The PDK used here is ASAP7 with modified .lib files: the timing, capacitance and power values were changed, while the .lef, .gds and wire RC files are unchanged. All results below are for the modified .lib, and differ from what the original PDK gives.

**config.mk**
```make
export PLATFORM = asap7
export DESIGN_NAME = corr_lag_acc
export DESIGN_NICKNAME = d
export VERILOG_FILES = /design/src/rtl/corr_lag_acc.sv
export SDC_FILE = /design/constraint.sdc
export NUM_CORES = 2
export LEC_CHECK = 0
export ABC_AREA = 1
export BUFFER_PORTS_ARGS = -buffer_cell BUFx2_ASAP7_75t_R
export CAP_MARGIN = 0
export CELL_PAD_IN_SITES_DETAIL_PLACEMENT = 0
export CELL_PAD_IN_SITES_GLOBAL_PLACEMENT = 1
export CORE_ASPECT_RATIO = 0.5
export CORE_MARGIN = 1.2
export CORE_UTILIZATION = 52
export CORNER = WC
export DETAILED_ROUTE_END_ITERATION = 7
export PLACE_DENSITY = 0.91
export SLEW_MARGIN = 25
export SYNTH_ARGS = -nofsm -noshare
export SYNTH_HDL_FRONTEND = slang
export SYNTH_SLANG_ARGS = --single-unit
export WC_NLDM_LIB_FILES = /design/modified/asap7sc7p5t_AO_RVT_SS_nldm_211120.lib /design/modified/asap7sc7p5t_INVBUF_RVT_SS_nldm_220122.lib /design/modified/asap7sc7p5t_OA_RVT_SS_nldm_211120.lib /design/modified/asap7sc7p5t_SIMPLE_RVT_SS_nldm_211120.lib /design/modified/asap7sc7p5t_SEQ_RVT_SS_nldm_220123.lib
```
**constraint.sdc**
```tcl
# times in ps, capacitances in fF
create_clock -name clk -period 5290 [get_ports clk]
set_input_delay 264.5 -clock clk [delete_from_list [all_inputs] [get_ports clk]]
set_output_delay 264.5 -clock clk [all_outputs]
set_load 10 [all_outputs]
```
**src/rtl/corr_lag_acc.sv**
```systemverilog
// Per-lag autocorrelation accumulator. Each sample burst multiplies the
// current sample by its history beats and adds each product into the accumulator for that lag.
module corr_lag_acc #(
    parameter int LAGS  = 32,
    parameter int LAG_W = 5,
    parameter int ACC_W = 32
) (
    input  logic             clk,
    input  logic             rst,
    input  logic             clr,
    input  logic             smp_valid,
    input  logic [7:0]       smp_data,
    input  logic             hist_valid,
    input  logic [7:0]       hist_data,
    input  logic             rd_en,
    input  logic [LAG_W-1:0] rd_addr,
    output logic [ACC_W-1:0] rd_data,
    output logic             rd_valid,
    output logic [31:0]      nsamp,
    output logic             overrun
);

    localparam int SUM_W = ACC_W + 1;

    typedef enum logic {
        IDLE,
        OPEN
    } burst_state_t;

    burst_state_t     state;
    burst_state_t     state_nxt;

    logic [LAG_W-1:0] lag_cnt;
    logic [7:0]       smp_lat;

    logic             beat_go;
    logic             stray_beat;
    logic             last_beat;
    logic [LAG_W-1:0] beat_lag;
    logic [7:0]       beat_smp;
    logic [15:0]      beat_prod;

    logic             s1_valid;
    logic [LAG_W-1:0] s1_lag;
    logic [15:0]      s1_prod;

    logic [ACC_W-1:0] acc [LAGS];
    logic [SUM_W-1:0] acc_sum;

    always_ff @(posedge clk or posedge rst) begin
        if (rst) begin
            state <= IDLE;
        end else begin
            state <= state_nxt;
        end
    end

    // A beat that both starts and ends a burst (LAGS == 1) must still close it.
    always_comb begin
        state_nxt = state;
        if (clr) begin
            state_nxt = IDLE;
        end else if (beat_go && last_beat) begin
            state_nxt = IDLE;
        end else if (smp_valid) begin
            state_nxt = OPEN;
        end
    end

    // A start strobe forwards the new sample and lag 0 to a coincident beat.
    always_comb begin
        beat_go    = 1'b0;
        stray_beat = 1'b0;
        beat_lag   = lag_cnt;
        beat_smp   = smp_lat;
        if (!clr) begin
            if (smp_valid) begin
                beat_lag = '0;
                beat_smp = smp_data;
            end
            if (hist_valid) begin
                if (smp_valid || state == OPEN) begin
                    beat_go = 1'b1;
                end else begin
                    stray_beat = 1'b1;
                end
            end
        end
    end

    assign last_beat = (beat_lag == LAG_W'(LAGS - 1));
    assign beat_prod = 16'(beat_smp) * 16'(hist_data);

    always_ff @(posedge clk or posedge rst) begin
        if (rst) begin
            lag_cnt <= '0;
            smp_lat <= '0;
        end else if (clr) begin
            lag_cnt <= '0;
        end else begin
            if (smp_valid) begin
                smp_lat <= smp_data;
            end
            if (beat_go) begin
                lag_cnt <= beat_lag + 1'b1;
            end else if (smp_valid) begin
                lag_cnt <= '0;
            end
        end
    end

    always_ff @(posedge clk or posedge rst) begin
        if (rst) begin
            nsamp   <= '0;
            overrun <= 1'b0;
        end else if (clr) begin
            nsamp   <= '0;
            overrun <= 1'b0;
        end else begin
            if (smp_valid && nsamp != '1) begin
                nsamp <= nsamp + 32'd1;
            end
            if (stray_beat) begin
                overrun <= 1'b1;
            end
        end
    end

    always_ff @(posedge clk or posedge rst) begin
        if (rst) begin
            s1_valid <= 1'b0;
            s1_lag   <= '0;
            s1_prod  <= '0;
        end else begin
            s1_valid <= beat_go;
            s1_lag   <= beat_lag;
            s1_prod  <= beat_prod;
        end
    end

    assign acc_sum = {1'b0, acc[s1_lag]} + SUM_W'(s1_prod);

    // clr overrides the stage-2 write, which discards the beat still in flight.
    always_ff @(posedge clk or posedge rst) begin
        if (rst) begin
            for (int unsigned i = 0; i < LAGS; i++) begin
                acc[LAG_W'(i)] <= '0;
            end
        end else if (clr) begin
            for (int unsigned i = 0; i < LAGS; i++) begin
                acc[LAG_W'(i)] <= '0;
            end
        end else if (s1_valid) begin
            acc[s1_lag] <= acc_sum[ACC_W] ? '1 : acc_sum[ACC_W-1:0];
        end
    end

    always_ff @(posedge clk or posedge rst) begin
        if (rst) begin
            rd_data  <= '0;
            rd_valid <= 1'b0;
        end else begin
            rd_valid <= rd_en;
            if (rd_en) begin
                rd_data <= acc[rd_addr];
            end
        end
    end

endmodule

```
**asap7_excerpts/config.mk**
```make
# Excerpt of asap7/config.mk
# A value set with ?= is a default, which the design's own settings replace.
export DONT_USE_CELLS          = *x1p*_ASAP7* *xp*_ASAP7*
export DONT_USE_CELLS          += SDF* ICG*
export IO_PLACER_H             ?= M4
export IO_PLACER_V             ?= M5
export PLACE_DENSITY ?= 0.60
export MIN_ROUTING_LAYER       ?= M2
export MIN_CLK_ROUTING_LAYER   ?= M4
export MAX_ROUTING_LAYER       ?= M7
```
**asap7_excerpts/tech.lef**
```lef
# Excerpt of asap7/lef/asap7_tech_1x_201209.lef
LAYER M1
  TYPE ROUTING ;
  DIRECTION VERTICAL ;
  PITCH 0.036 ;
  WIDTH 0.018 ;
END M1
LAYER M2
  TYPE ROUTING ;
  DIRECTION HORIZONTAL ;
  WIDTH 0.018 ;
  PITCH 0.045 0.036 ;
END M2
LAYER M3
  TYPE ROUTING ;
  DIRECTION VERTICAL ;
  PITCH 0.036 ;
  WIDTH 0.018 ;
END M3
LAYER M4
  TYPE ROUTING ;
  DIRECTION HORIZONTAL ;
  PITCH 0.048 ;
  WIDTH 0.024 ;
END M4
LAYER M5
  TYPE ROUTING ;
  DIRECTION VERTICAL ;
  PITCH 0.048 ;
  WIDTH 0.024 ;
END M5
LAYER M6
  TYPE ROUTING ;
  DIRECTION HORIZONTAL ;
  PITCH 0.064 ;
  WIDTH 0.032 ;
END M6
LAYER M7
  TYPE ROUTING ;
  DIRECTION VERTICAL ;
  PITCH 0.064 ;
  WIDTH 0.032 ;
  TYPE ROUTING ;
  DIRECTION VERTICAL ;
END M7
# Excerpt of asap7/lef/asap7sc7p5t_28_R_1x_220121a.lef
SITE asap7sc7p5t
  CLASS CORE ;
  SIZE 0.054 BY 0.270 ;
END asap7sc7p5t
```
**asap7_excerpts/setRC.tcl**
```tcl
# Excerpt of asap7/setRC.tcl
# Resistance in kohm and capacitance in fF, per um of wire. Final timing uses extracted values instead.
set_layer_rc -layer M2 -resistance 4.62311E-02 -capacitance 1.84542E-01
set_layer_rc -layer M3 -resistance 3.63251E-02 -capacitance 1.53955E-01
set_layer_rc -layer M4 -resistance 2.03083E-02 -capacitance 1.89434E-01
set_layer_rc -layer M5 -resistance 1.93005E-02 -capacitance 1.71593E-01
set_layer_rc -layer M6 -resistance 1.18619E-02 -capacitance 1.76146E-01
set_layer_rc -layer M7 -resistance 1.25311E-02 -capacitance 1.47030E-01
set_wire_rc -signal -resistance 3.23151E-02 -capacitance 1.73323E-01
set_wire_rc -clock -resistance 5.13971E-02 -capacitance 1.44549E-01
```
**asap7_excerpts/modified/cells.lib**
```liberty
/* Modified .lib (not the original ASAP7 values) */
/* Excerpt of the modified library that the flow read. It holds, for a selection of cell families,
   the type with the most instances after synthesis. Some cells of the worst setup path after layout
   are included. Delay tables are given for some arcs of that path, cut to the rows and columns near
   its slews and loads. Where several tables fit an arc's edges, the slowest sets its delay; tables
   that set no delay on this path are left out. Further tables are examples, with their first few
   index points only. Units and nominal conditions, the same in each file, are given once. Other
   cells, attributes and tables are omitted. */
/* /design/modified/asap7sc7p5t_AO_RVT_SS_nldm_211120.lib (modified) */
library (asap7sc7p5t_AO_RVT_SS_nldm_211120) {
  delay_model : table_lookup;
  capacitive_load_unit (1,ff);
  leakage_power_unit : "1pW";
  time_unit : "1ps";
  voltage_unit : "1V";
  nom_voltage : 0.63;
  lu_table_template (delay_template_7x7_x1) {
    variable_1 : input_net_transition;
    variable_2 : total_output_net_capacitance;
  }
  cell (AO21x1_ASAP7_75t_R) {
    area : 0.08748;
    leakage_power () {
      value : 1515.79;
    }
    pin (Y) {
      direction : output;
      function : "(A1 * A2) + (B)";
    }
    pin (A1) {
      direction : input;
      capacitance : 0.360154;
    }
    pin (A2) {
      direction : input;
      capacitance : 0.369776;
    }
    pin (B) {
      direction : input;
      capacitance : 0.370399;
    }
  }
  cell (AO221x1_ASAP7_75t_R) {
    area : 0.1458;
    pin (Y) {
      direction : output;
      function : "(A1 * A2) + (B1 * B2) + (C)";
      timing () {
        related_pin : "C";
        timing_sense : positive_unate;
        timing_type : combinational;
        when : "(A1 * !A2 * B1 * !B2)";
        cell_fall (delay_template_7x7_x1) {
          index_1 ("10, 20");
          index_2 ("0.72, 1.44");
          values ( \
            "27.4464, 30.7771", \
            "28.7687, 32.0981" \
          );
        }
      }
    }
    pin (A1) {
      direction : input;
      capacitance : 0.306009;
    }
    pin (A2) {
      direction : input;
      capacitance : 0.283268;
    }
    pin (B1) {
      direction : input;
      capacitance : 0.338559;
    }
    pin (B2) {
      direction : input;
      capacitance : 0.315743;
    }
    pin (C) {
      direction : input;
      capacitance : 0.313526;
    }
  }
}
/* /design/modified/asap7sc7p5t_INVBUF_RVT_SS_nldm_220122.lib (modified) */
library (asap7sc7p5t_INVBUF_RVT_SS_nldm_211120) {
  lu_table_template (delay_template_7x7_x1) {
    variable_1 : input_net_transition;
    variable_2 : total_output_net_capacitance;
  }
  cell (BUFx16f_ASAP7_75t_R) {
    area : 0.32076;
    pin (Y) {
      direction : output;
      function : "A";
      timing () {
        related_pin : "A";
        timing_sense : positive_unate;
        timing_type : combinational;
        cell_fall (delay_template_7x7_x1) {
          index_1 ("80, 160, 320");
          index_2 ("11.52, 23.04, 46.08");
          values ( \
            "52.2659, 57.3985, 65.7595", \
            "67.451, 72.8347, 81.693", \
            "86.8212, 93.0437, 102.624" \
          );
        }
      }
    }
    pin (A) {
      direction : input;
      capacitance : 1.98034;
    }
  }
  cell (BUFx2_ASAP7_75t_R) {
    area : 0.0729;
    leakage_power () {
      value : 999.527;
    }
    pin (Y) {
      direction : output;
      function : "A";
    }
    pin (A) {
      direction : input;
      capacitance : 0.460915;
    }
  }
  cell (INVx1_ASAP7_75t_R) {
    area : 0.04374;
    leakage_power () {
      value : 381.865;
    }
    pin (Y) {
      direction : output;
      function : "!A";
    }
    pin (A) {
      direction : input;
      capacitance : 0.474588;
    }
  }
  cell (INVx4_ASAP7_75t_R) {
    area : 0.08748;
    pin (Y) {
      direction : output;
      function : "!A";
      timing () {
        related_pin : "A";
        timing_sense : negative_unate;
        timing_type : combinational;
        cell_fall (delay_template_7x7_x1) {
          index_1 ("40, 80, 160");
          index_2 ("11.52, 23.04");
          values ( \
            "29.7442, 42.91", \
            "40.812, 57.3041", \
            "55.81, 79.2178" \
          );
        }
      }
    }
    pin (A) {
      direction : input;
      capacitance : 1.78017;
    }
  }
}
/* /design/modified/asap7sc7p5t_OA_RVT_SS_nldm_211120.lib (modified) */
library (asap7sc7p5t_OA_RVT_SS_nldm_211120) {
  lu_table_template (delay_template_7x7_x1) {
    variable_1 : input_net_transition;
    variable_2 : total_output_net_capacitance;
  }
  power_lut_template (power_template_7x7_x1) {
    variable_1 : input_transition_time;
    variable_2 : total_output_net_capacitance;
  }
  cell (OAI21x1_ASAP7_75t_R) {
    area : 0.11664;
    leakage_power () {
      value : 1393.72;
    }
    pin (Y) {
      direction : output;
      function : "(!A1 * !A2) + (!B)";
      timing () {
        related_pin : "A2";
        timing_sense : negative_unate;
        timing_type : combinational;
        cell_fall (delay_template_7x7_x1) {
          index_1 ("20, 40");
          index_2 ("2.88, 5.76, 11.52");
          values ( \
            "15.7005, 23.783, 39.8694", \
            "19.0639, 27.2344, 43.2239" \
          );
        }
      }
      internal_power () {
        related_pin : "B";
        when : "(!A1 * A2)";
        rise_power (power_template_7x7_x1) {
          index_1 ("5, 10, 20");
          index_2 ("0.72, 1.44");
          values ( \
            "0.325391, 0.329463", \
            "0.319608, 0.32367", \
            "0.311808, 0.31728" \
          );
        }
      }
    }
    pin (A1) {
      direction : input;
      capacitance : 0.740333;
    }
    pin (A2) {
      direction : input;
      capacitance : 0.629544;
    }
    pin (B) {
      direction : input;
      capacitance : 0.840643;
    }
  }
}
/* /design/modified/asap7sc7p5t_SIMPLE_RVT_SS_nldm_211120.lib (modified) */
library (asap7sc7p5t_SIMPLE_RVT_SS_nldm_211120) {
  lu_table_template (delay_template_7x7_x1) {
    variable_1 : input_net_transition;
    variable_2 : total_output_net_capacitance;
  }
  power_lut_template (power_template_7x7_x1) {
    variable_1 : input_transition_time;
    variable_2 : total_output_net_capacitance;
  }
  cell (AND3x1_ASAP7_75t_R) {
    area : 0.08748;
    leakage_power () {
      value : 1402.25;
    }
    pin (Y) {
      direction : output;
      function : "(A * B * C)";
      timing () {
        related_pin : "A";
        timing_sense : positive_unate;
        timing_type : combinational;
        cell_rise (delay_template_7x7_x1) {
          index_1 ("10, 20, 40, 80");
          index_2 ("0.72, 1.44, 2.88, 5.76");
          values ( \
            "27.5394, 32.3385, 40.7376, 56.2683", \
            "29.8355, 34.6488, 43.042, 58.6011", \
            "34.641, 39.439, 47.8256, 63.3834", \
            "42.0284, 46.9577, 55.5846, 71.2344" \
          );
        }
      }
    }
    pin (A) {
      direction : input;
      capacitance : 0.477341;
    }
    pin (B) {
      direction : input;
      capacitance : 0.444686;
    }
    pin (C) {
      direction : input;
      capacitance : 0.443998;
    }
  }
  cell (FAx1_ASAP7_75t_R) {
    area : 0.20412;
    leakage_power () {
      value : 2615.4;
    }
    pin (CON) {
      direction : output;
      function : "(!A * !B) + (!A * !CI) + (!B * !CI)";
      timing () {
        related_pin : "B";
        timing_sense : negative_unate;
        timing_type : combinational;
        when : "(!A * CI)";
        cell_rise (delay_template_7x7_x1) {
          index_1 ("20, 40");
          index_2 ("2.88, 5.76, 11.52");
          values ( \
            "40.183, 63.2545, 109.342", \
            "43.7911, 66.9992, 113.128" \
          );
        }
      }
    }
    pin (SN) {
      direction : output;
      function : "(A * B * !CI) + (A * !B * CI) + (!A * B * CI) + (!A * !B * !CI)";
    }
    pin (A) {
      direction : input;
      capacitance : 1.12655;
    }
    pin (B) {
      direction : input;
      capacitance : 1.23265;
    }
    pin (CI) {
      direction : input;
      capacitance : 0.935387;
    }
  }
  cell (NAND2x1_ASAP7_75t_R) {
    area : 0.08748;
    leakage_power () {
      value : 673.134;
    }
    pin (Y) {
      direction : output;
      function : "(!A) + (!B)";
      internal_power () {
        related_pin : "B";
        rise_power (power_template_7x7_x1) {
          index_1 ("5, 10, 20");
          index_2 ("0.72, 1.44");
          values ( \
            "0.153286, 0.15808", \
            "0.14699, 0.152994", \
            "0.142102, 0.14534" \
          );
        }
      }
    }
    pin (A) {
      direction : input;
      capacitance : 0.887903;
    }
    pin (B) {
      direction : input;
      capacitance : 0.887466;
    }
  }
  cell (NAND2x2_ASAP7_75t_R) {
    area : 0.1458;
    pin (Y) {
      direction : output;
      function : "(!A) + (!B)";
      timing () {
        related_pin : "B";
        timing_sense : negative_unate;
        timing_type : combinational;
        cell_fall (delay_template_7x7_x1) {
          index_1 ("20, 40");
          index_2 ("2.88, 5.76, 11.52");
          values ( \
            "9.97426, 13.6238, 20.8167", \
            "13.0311, 17.5238, 24.8689" \
          );
        }
      }
    }
    pin (A) {
      direction : input;
      capacitance : 1.71957;
    }
    pin (B) {
      direction : input;
      capacitance : 1.83451;
    }
  }
  cell (NOR2x1_ASAP7_75t_R) {
    area : 0.08748;
    leakage_power () {
      value : 730.366;
    }
    pin (Y) {
      direction : output;
      function : "(!A * !B)";
    }
    pin (A) {
      direction : input;
      capacitance : 0.921401;
    }
    pin (B) {
      direction : input;
      capacitance : 0.936541;
    }
  }
  cell (NOR2x2_ASAP7_75t_R) {
    area : 0.1458;
    pin (Y) {
      direction : output;
      function : "(!A * !B)";
      timing () {
        related_pin : "A";
        timing_sense : negative_unate;
        timing_type : combinational;
        cell_fall (delay_template_7x7_x1) {
          index_1 ("40, 80, 160, 320");
          index_2 ("11.52, 23.04");
          values ( \
            "28.8759, 45.1622", \
            "37.9774, 54.1333", \
            "52.353, 72.112", \
            "72.6786, 100.193" \
          );
        }
      }
    }
    pin (A) {
      direction : input;
      capacitance : 1.77393;
    }
    pin (B) {
      direction : input;
      capacitance : 1.88868;
    }
  }
  cell (OR3x1_ASAP7_75t_R) {
    area : 0.08748;
    leakage_power () {
      value : 660.957;
    }
    pin (Y) {
      direction : output;
      function : "(A) + (B) + (C)";
      timing () {
        related_pin : "A";
        timing_sense : positive_unate;
        timing_type : combinational;
        cell_rise (delay_template_7x7_x1) {
          index_1 ("5, 10, 20");
          index_2 ("0.72, 1.44, 2.88");
          values ( \
            "11.5505, 14.4766, 20.0837", \
            "12.5976, 15.5381, 21.1717", \
            "14.6858, 17.6108, 23.1803" \
          );
        }
      }
    }
    pin (A) {
      direction : input;
      capacitance : 0.510736;
    }
    pin (B) {
      direction : input;
      capacitance : 0.47514;
    }
    pin (C) {
      direction : input;
      capacitance : 0.475624;
    }
  }
  cell (TIEHIx1_ASAP7_75t_R) {
    area : 0.04374;
    leakage_power () {
      value : 0.699682;
    }
    pin (H) {
      direction : output;
      function : "1";
    }
  }
  cell (XOR2x2_ASAP7_75t_R) {
    area : 0.16038;
    leakage_power () {
      value : 2666.14;
    }
    pin (Y) {
      direction : output;
      function : "(A * !B) + (!A * B)";
      timing () {
        related_pin : "A";
        timing_sense : positive_unate;
        timing_type : combinational;
        when : "!B";
        cell_rise (delay_template_7x7_x1) {
          index_1 ("5, 10");
          index_2 ("1.44, 2.88");
          values ( \
            "31.7487, 37.6169", \
            "33.1486, 39.0043" \
          );
        }
      }
    }
    pin (A) {
      direction : input;
      capacitance : 0.855728;
    }
    pin (B) {
      direction : input;
      capacitance : 0.910168;
    }
  }
}
/* /design/modified/asap7sc7p5t_SEQ_RVT_SS_nldm_220123.lib (modified) */
library (asap7sc7p5t_SEQ_RVT_SS_nldm_220123) {
  lu_table_template (delay_template_7x7) {
    variable_1 : input_net_transition;
    variable_2 : total_output_net_capacitance;
  }
  power_lut_template (passive_power_template_7x1) {
    variable_1 : input_transition_time;
  }
  cell (DFFASRHQNx1_ASAP7_75t_R) {
    area : 0.37908;
    leakage_power () {
      value : 3323.64;
    }
    pin (QN) {
      direction : output;
      function : "IQN";
      timing () {
        related_pin : "CLK";
        timing_sense : non_unate;
        timing_type : rising_edge;
        cell_rise (delay_template_7x7) {
          index_1 ("10, 20, 40");
          index_2 ("1.44, 2.88, 5.76");
          values ( \
            "62.341, 72.1804, 88.4694", \
            "65.061, 74.9017, 91.1909", \
            "70.114, 79.9525, 96.2476" \
          );
        }
      }
    }
    pin (CLK) {
      direction : input;
      capacitance : 0.368885;
      internal_power () {
        when : "(!D * !RESETN * !SETN * !QN)";
        rise_power (passive_power_template_7x1) {
          index_1 ("5, 10, 20");
          values ( \
            "0.263212, 0.261263, 0.258175" \
          );
        }
      }
    }
    pin (D) {
      direction : input;
      capacitance : 0.448639;
    }
    pin (RESETN) {
      direction : input;
      capacitance : 0.598421;
    }
    pin (SETN) {
      direction : input;
      capacitance : 0.872448;
    }
    ff (IQN,IQNN) {
      clear : "!SETN";
      clocked_on : "CLK";
      next_state : "!D";
      preset : "!RESETN";
    }
  }
}
```
Results with the modified .lib:
Cells and area after synthesis, for the excerpt's cell types:

Instances and area
* NAND2x1: count 1465, area 128.158 sq um
* INVx1: count 1281, area 56.031 sq um
* DFFASRHQNx1: count 1126, area 426.844 sq um
* OAI21x1: count 989, area 115.357 sq um
* BUFx2: count 656, area 47.822 sq um
* NOR2x1: count 393, area 34.380 sq um
* AO21x1: count 382, area 33.417 sq um
* OR3x1: count 59, area 5.161 sq um
* AND3x1: count 58, area 5.074 sq um
* AO221x1: count 50, area 7.290 sq um
* FAx1: count 38, area 7.757 sq um
* XOR2x2: count 36, area 5.774 sq um
* NOR2x2: count 4, area 0.583 sq um
* NAND2x2: count 3, area 0.437 sq um
* INVx4: count 3, area 0.262 sq um
* TIEHIx1: count 1, area 0.044 sq um
* other types (24): count 2041, area 247.539 sq um
* all cells: count 8585, area 1121.931 sq um

Cell delays on the worst setup path of the routed design:

With extracted wires. A load is pins plus wire; the timer also models wire resistance, so a delay can differ from the table's value at that load.

* path kind: reg-to-reg
* launch clock arrival: 132.9 ps

Arcs
* DFFASRHQNx1: timing arc CLK->QN, edges rise->rise, input wire delay 0.0 ps, slew at the input 20.6 ps, load capacitance 4.79 fF, cell delay 85.6 ps, output arrival 218.5 ps
* BUFx3: timing arc A->Y, edges rise->rise, input wire delay 0.6 ps, slew at the input 66.9 ps, load capacitance 27.54 fF, cell delay 88.8 ps, output arrival 307.8 ps
* NOR2x2: timing arc A->Y, edges rise->fall, input wire delay 1.7 ps, slew at the input 142.9 ps, load capacitance 15.60 fF, cell delay 53.7 ps, output arrival 363.2 ps
* BUFx6f: timing arc A->Y, edges fall->fall, input wire delay 7.0 ps, slew at the input 72.1 ps, load capacitance 33.55 fF, cell delay 57.0 ps, output arrival 427.2 ps
* BUFx16f: timing arc A->Y, edges fall->fall, input wire delay 19.9 ps, slew at the input 93.3 ps, load capacitance 37.46 fF, cell delay 54.8 ps, output arrival 502.0 ps
* BUFx6f: timing arc A->Y, edges fall->fall, input wire delay 41.4 ps, slew at the input 134.8 ps, load capacitance 50.66 fF, cell delay 78.3 ps, output arrival 621.7 ps
* AO22x1: timing arc A2->Y, edges fall->fall, input wire delay 16.3 ps, slew at the input 116.0 ps, load capacitance 0.49 fF, cell delay 34.1 ps, output arrival 672.0 ps
* AO221x1: timing arc C->Y, edges fall->fall, input wire delay 0.0 ps, slew at the input 10.5 ps, load capacitance 0.77 fF, cell delay 27.7 ps, output arrival 699.8 ps
* AOI22x1: timing arc B1->Y, edges fall->rise, input wire delay 0.1 ps, slew at the input 13.2 ps, load capacitance 0.60 fF, cell delay 11.8 ps, output arrival 711.6 ps
* AND3x1: timing arc A->Y, edges rise->rise, input wire delay 0.0 ps, slew at the input 25.2 ps, load capacitance 1.47 fF, cell delay 36.0 ps, output arrival 747.7 ps
* AOI21x1: timing arc A1->Y, edges rise->fall, input wire delay 0.2 ps, slew at the input 24.9 ps, load capacitance 2.52 fF, cell delay 15.2 ps, output arrival 763.1 ps
* FAx1: timing arc B->CON, edges fall->rise, input wire delay 0.5 ps, slew at the input 25.1 ps, load capacitance 3.04 fF, cell delay 42.4 ps, output arrival 805.9 ps
* [2 not listed]
* AOI21x1: timing arc B->Y, edges rise->fall, input wire delay 0.1 ps, slew at the input 14.9 ps, load capacitance 0.71 fF, cell delay 7.4 ps, output arrival 837.6 ps
* OAI21x1: timing arc A2->Y, edges fall->rise, input wire delay 0.1 ps, slew at the input 12.6 ps, load capacitance 1.34 fF, cell delay 13.4 ps, output arrival 851.1 ps
* AOI21x1: timing arc A2->Y, edges rise->fall, input wire delay 0.1 ps, slew at the input 20.2 ps, load capacitance 3.69 fF, cell delay 16.6 ps, output arrival 867.8 ps
* OAI21x1: timing arc A2->Y, edges fall->rise, input wire delay 0.6 ps, slew at the input 26.9 ps, load capacitance 3.24 fF, cell delay 23.3 ps, output arrival 891.6 ps
* OAI21x1: timing arc A2->Y, edges rise->fall, input wire delay 0.8 ps, slew at the input 37.7 ps, load capacitance 3.86 fF, cell delay 21.4 ps, output arrival 913.8 ps
* NAND2x1: timing arc B->Y, edges fall->rise, input wire delay 0.3 ps, slew at the input 29.6 ps, load capacitance 2.79 fF, cell delay 19.7 ps, output arrival 933.8 ps
* NAND2x2: timing arc B->Y, edges rise->fall, input wire delay 0.2 ps, slew at the input 28.9 ps, load capacitance 8.59 fF, cell delay 18.1 ps, output arrival 952.1 ps
* NAND3x2: timing arc A->Y, edges fall->rise, input wire delay 1.8 ps, slew at the input 29.0 ps, load capacitance 21.39 fF, cell delay 47.7 ps, output arrival 1001.6 ps
* INVx4: timing arc A->Y, edges rise->fall, input wire delay 5.4 ps, slew at the input 105.3 ps, load capacitance 22.24 fF, cell delay 55.0 ps, output arrival 1062.0 ps
* AOI21x1: timing arc B->Y, edges fall->rise, input wire delay 11.3 ps, slew at the input 93.6 ps, load capacitance 0.69 fF, cell delay 19.3 ps, output arrival 1092.5 ps
* BUFx3: timing arc A->Y, edges rise->rise, input wire delay 0.0 ps, slew at the input 23.7 ps, load capacitance 33.68 fF, cell delay 78.3 ps, output arrival 1170.8 ps
* OAI22x1: timing arc A1->Y, edges rise->fall, input wire delay 31.7 ps, slew at the input 200.0 ps, load capacitance 0.70 fF, cell delay 28.6 ps, output arrival 1231.2 ps

* data arrival time: 1231.2 ps
* data required time: 5406.1 ps
* slack: 4174.9 ps

Results with the modified .lib:
==> flow_summary.yaml <==
timing:
  fmax_ghz: 0.8968
  setup-tns-final_ps: 0
  worst_pin_slew_ps: 269.3
  fin_crit_sh: 0.2108
  rsz0062_at_grt: "false"
  hold_viol_final: 0
  fin_skew_ps: 15.89
  slew_violations: 0
  setup_viol: 0
  whs_ps: 53.62
  layout_min_cycle_time_ps: 1115
  max-slew-margin-rel: 0.1584
power:
  comb_power_share: 0.283
  power.density_mw_per_mm2: 338.4
  vdd_drop_max_mv: 0.2457
  power.internal_uw: 250.3
  sequentialPowerShare: 0.363
  p_sw_frac: 0.3514
  power.switching_uw: 140.4
  p_leak_nw: 8874
  power_frac_clock: 0.354
outcome:
  status: "complete, no violations"
yosys:
  synth_ff_type: "DFFASRHQNx1"
  synth_cells: 8585
  seq_area_frac_synth: 0.3805
  synth_top_area_share: 0.3805
  synthTopCellsByArea: "DFFASRHQNx1 38%, NAND2x1 11%, OAI21x1 10%, OA21x2 6.0%, INVx1 5.0%"
  ys_types: 40
  synth_area_per_cell_um2: 0.1307
  synth_top_area_cell: "DFFASRHQNx1"
  async_flop_share: 1.000
  synth_most_common_cell: "NAND2x1"
  yosysWarnings: 1
  synth_area_mm2: 0.001122
  synthTopCellsByCount: "1,465 x NAND2x1, 1,281 x INVx1, 1,126 x DFFASRHQNx1"
  ys_ff_latch: 1126
cells_and_area:
  area_delta_synth_final_pct: 5.241
  drive_gt1_frac: 0.1329
  layout.nets: 9297
  fillCellCount: 11110
  utilization: 0.5508
  diodes: 0
cts:
  postCtsHoldBufs: 0
  insertion_delay_ps: 136
  clock_path_buffers: 3
  post_cts.repair.setup_buffers: 0
  cts-root-buf: "BUFx16f"
  cts_tree: "done"
  cts_made_buffers: 59
  cts_resized: 0
  htreeDepth: 2
  path_clk_slew_ps: 22
  cts.sinks: 1126
critical_path:
  cp_max_fo: 46
  worstPathRequired_ps: 5406
  critical-path-slowest-cell: "BUFx3"
  critPathCaptureType: "flop"
  ff2ff_path_depth: 25
  critPathKind: "flop to flop"
  crit_buf_inv: 7
  rrSetupSlack_ps: 4175
  start_kind: "flop"
  slowest_delay_ps: 89
  path_delay_family: "buffers and inverters"
  worst_path_most_repeated_cell: "AOI21x1"
  crit_cells: 25
  worstPathArrival_ps: 1231
die:
  coreArea_mm2: 0.002143
  die-area_mm2: 0.002400
  io_pins: 93
  start_util: 0.5234
  die_w_um: 68.09
  num_rows: 121
  fp.dieH_um: 35.25
run:
  max_cap_violations: 0
detailed_routing:
  final_antenna_net_count: 0
  first_pass_iters: 5
  drtIter0Drc: 2196
  wl_per_cell_um: 3.658
  drc: 0
  finalWirelength_um: 35280
  num_vias: 87160
  vias_per_cell: 9.036
grt:
  gr-usage-all-layers: 0.1708
  grt_overflow_total: 0
  grt_pass1_wl_um: 48950
  grt_max_degree: 97
  grt_pass1_vias: 72300
placement:
  dp_hpwl_um: 21760
  place.gp.congestion: 0.6229
  port_buffers: 92
min_path:
  hp-class: "flop to flop"
  min_delay_path_depth: 1
[power by group through the flow]
| stage | logic (mW) | registers, mW | clock network, mW |
|---|---|---|---|
| after floorplan | 0.0967 | 0.148 | 0 |
| after global placement | 0.108 | 0.148 | 0 |
| after detailed placement | 0.109 | 0.148 | 0 |
| after CTS | 0.109 | 0.145 | 0.140 |
| after global routing | 0.116 | 0.145 | 0.146 |
| final | 0.113 | 0.145 | 0.141 |
[state kept, by name (all words and copies together) (netlist names)]
signal    count
acc        1024
lag_cnt       5
nsamp        32
overrun       1
rd_data      32
rd_valid      1
s1_lag        5
s1_prod      16
s1_valid      1
smp_lat       8
state         1
[final cells by class]
| type | instances | area, µm² | area share |
|---|---|---|---|
| inverter | 1288 | 57.31 | 0.04854 |
| tie | 1126 | 49.25 | 0.04171 |
| sequential | 1126 | 426.8 | 0.3615 |
| timing repair buffer | 287 | 31.92 | 0.02703 |
| tap | 365 | 10.64 | 0.009014 |
| clock inverter | 9 | 1.414 | 0.001198 |
| multi-input combinational | 5344 | 571.8 | 0.4843 |
| clock buffer | 100 | 31.55 | 0.02672 |
[worst paths after layout]
path | startpoint | end
setup / recovery | s1_lag[1] | acc[471]
hold / removal | lag_cnt[4] | s1_lag[4]
setup reg to reg | s1_lag[1] | acc[471]
hold reg to reg | lag_cnt[4] | s1_lag[4]
max in group asynchronous | rst | acc[793]
min in group asynchronous | rst | nsamp[25]
[layer usage]
metal,GRT usage,wire length (µm)
M7,0,0
M6,0.002515,101
M5,0.02428,795
M4,0.09116,8040
M3,0.3324,16340
M2,0.3925,10000
[layout by cell type, fill, tap and decap left out, types with 102 or more instances in the layout]
master / Yosys / layout
AO32x1: 115 / 115
OA21x2: 665 / 665
NAND2x1: 1465 / 1465
AOI21x1: 170 / 170
TIEHIx1: 1 / 1126
INVx1: 1281 / 1238
OAI21x1: 989 / 989
BUFx2: 656 / 102
AO22x1: 332 / 332
AO21x1: 382 / 382
AOI22x1: 123 / 123
OAI22x1: 277 / 277
NOR2x1: 393 / 393
DFFASRHQNx1: 1126 / 1126
BUFx3: 113 / 116
[through the flow]
step	power, mW	setup slack [ps]	cell area [µm²]	cells
floorplan	0.2442	689.6	1171	9710
global placement	0.2562	4183	1139	9497
detailed placement	0.2576	4183	1141	9509
CTS	0.3942	4275	1174	9618
global route	0.4069	4186	1181	9645
finish	0.3996	4175	1181	9645
[cell families after synthesis]
kind of cell,after synthesis,synth area share
xor gates and xnor gates,43,0.006147
and+or+nand+nor,2090,0.1658
buffers and inverters,2114,0.1099
AOI/OAI and AO/OA,3173,0.3307
other,1,0.00003899
adders and majority gates,38,0.006914
DFF,1126,0.3805
Power figures use the tool's default switching activity.
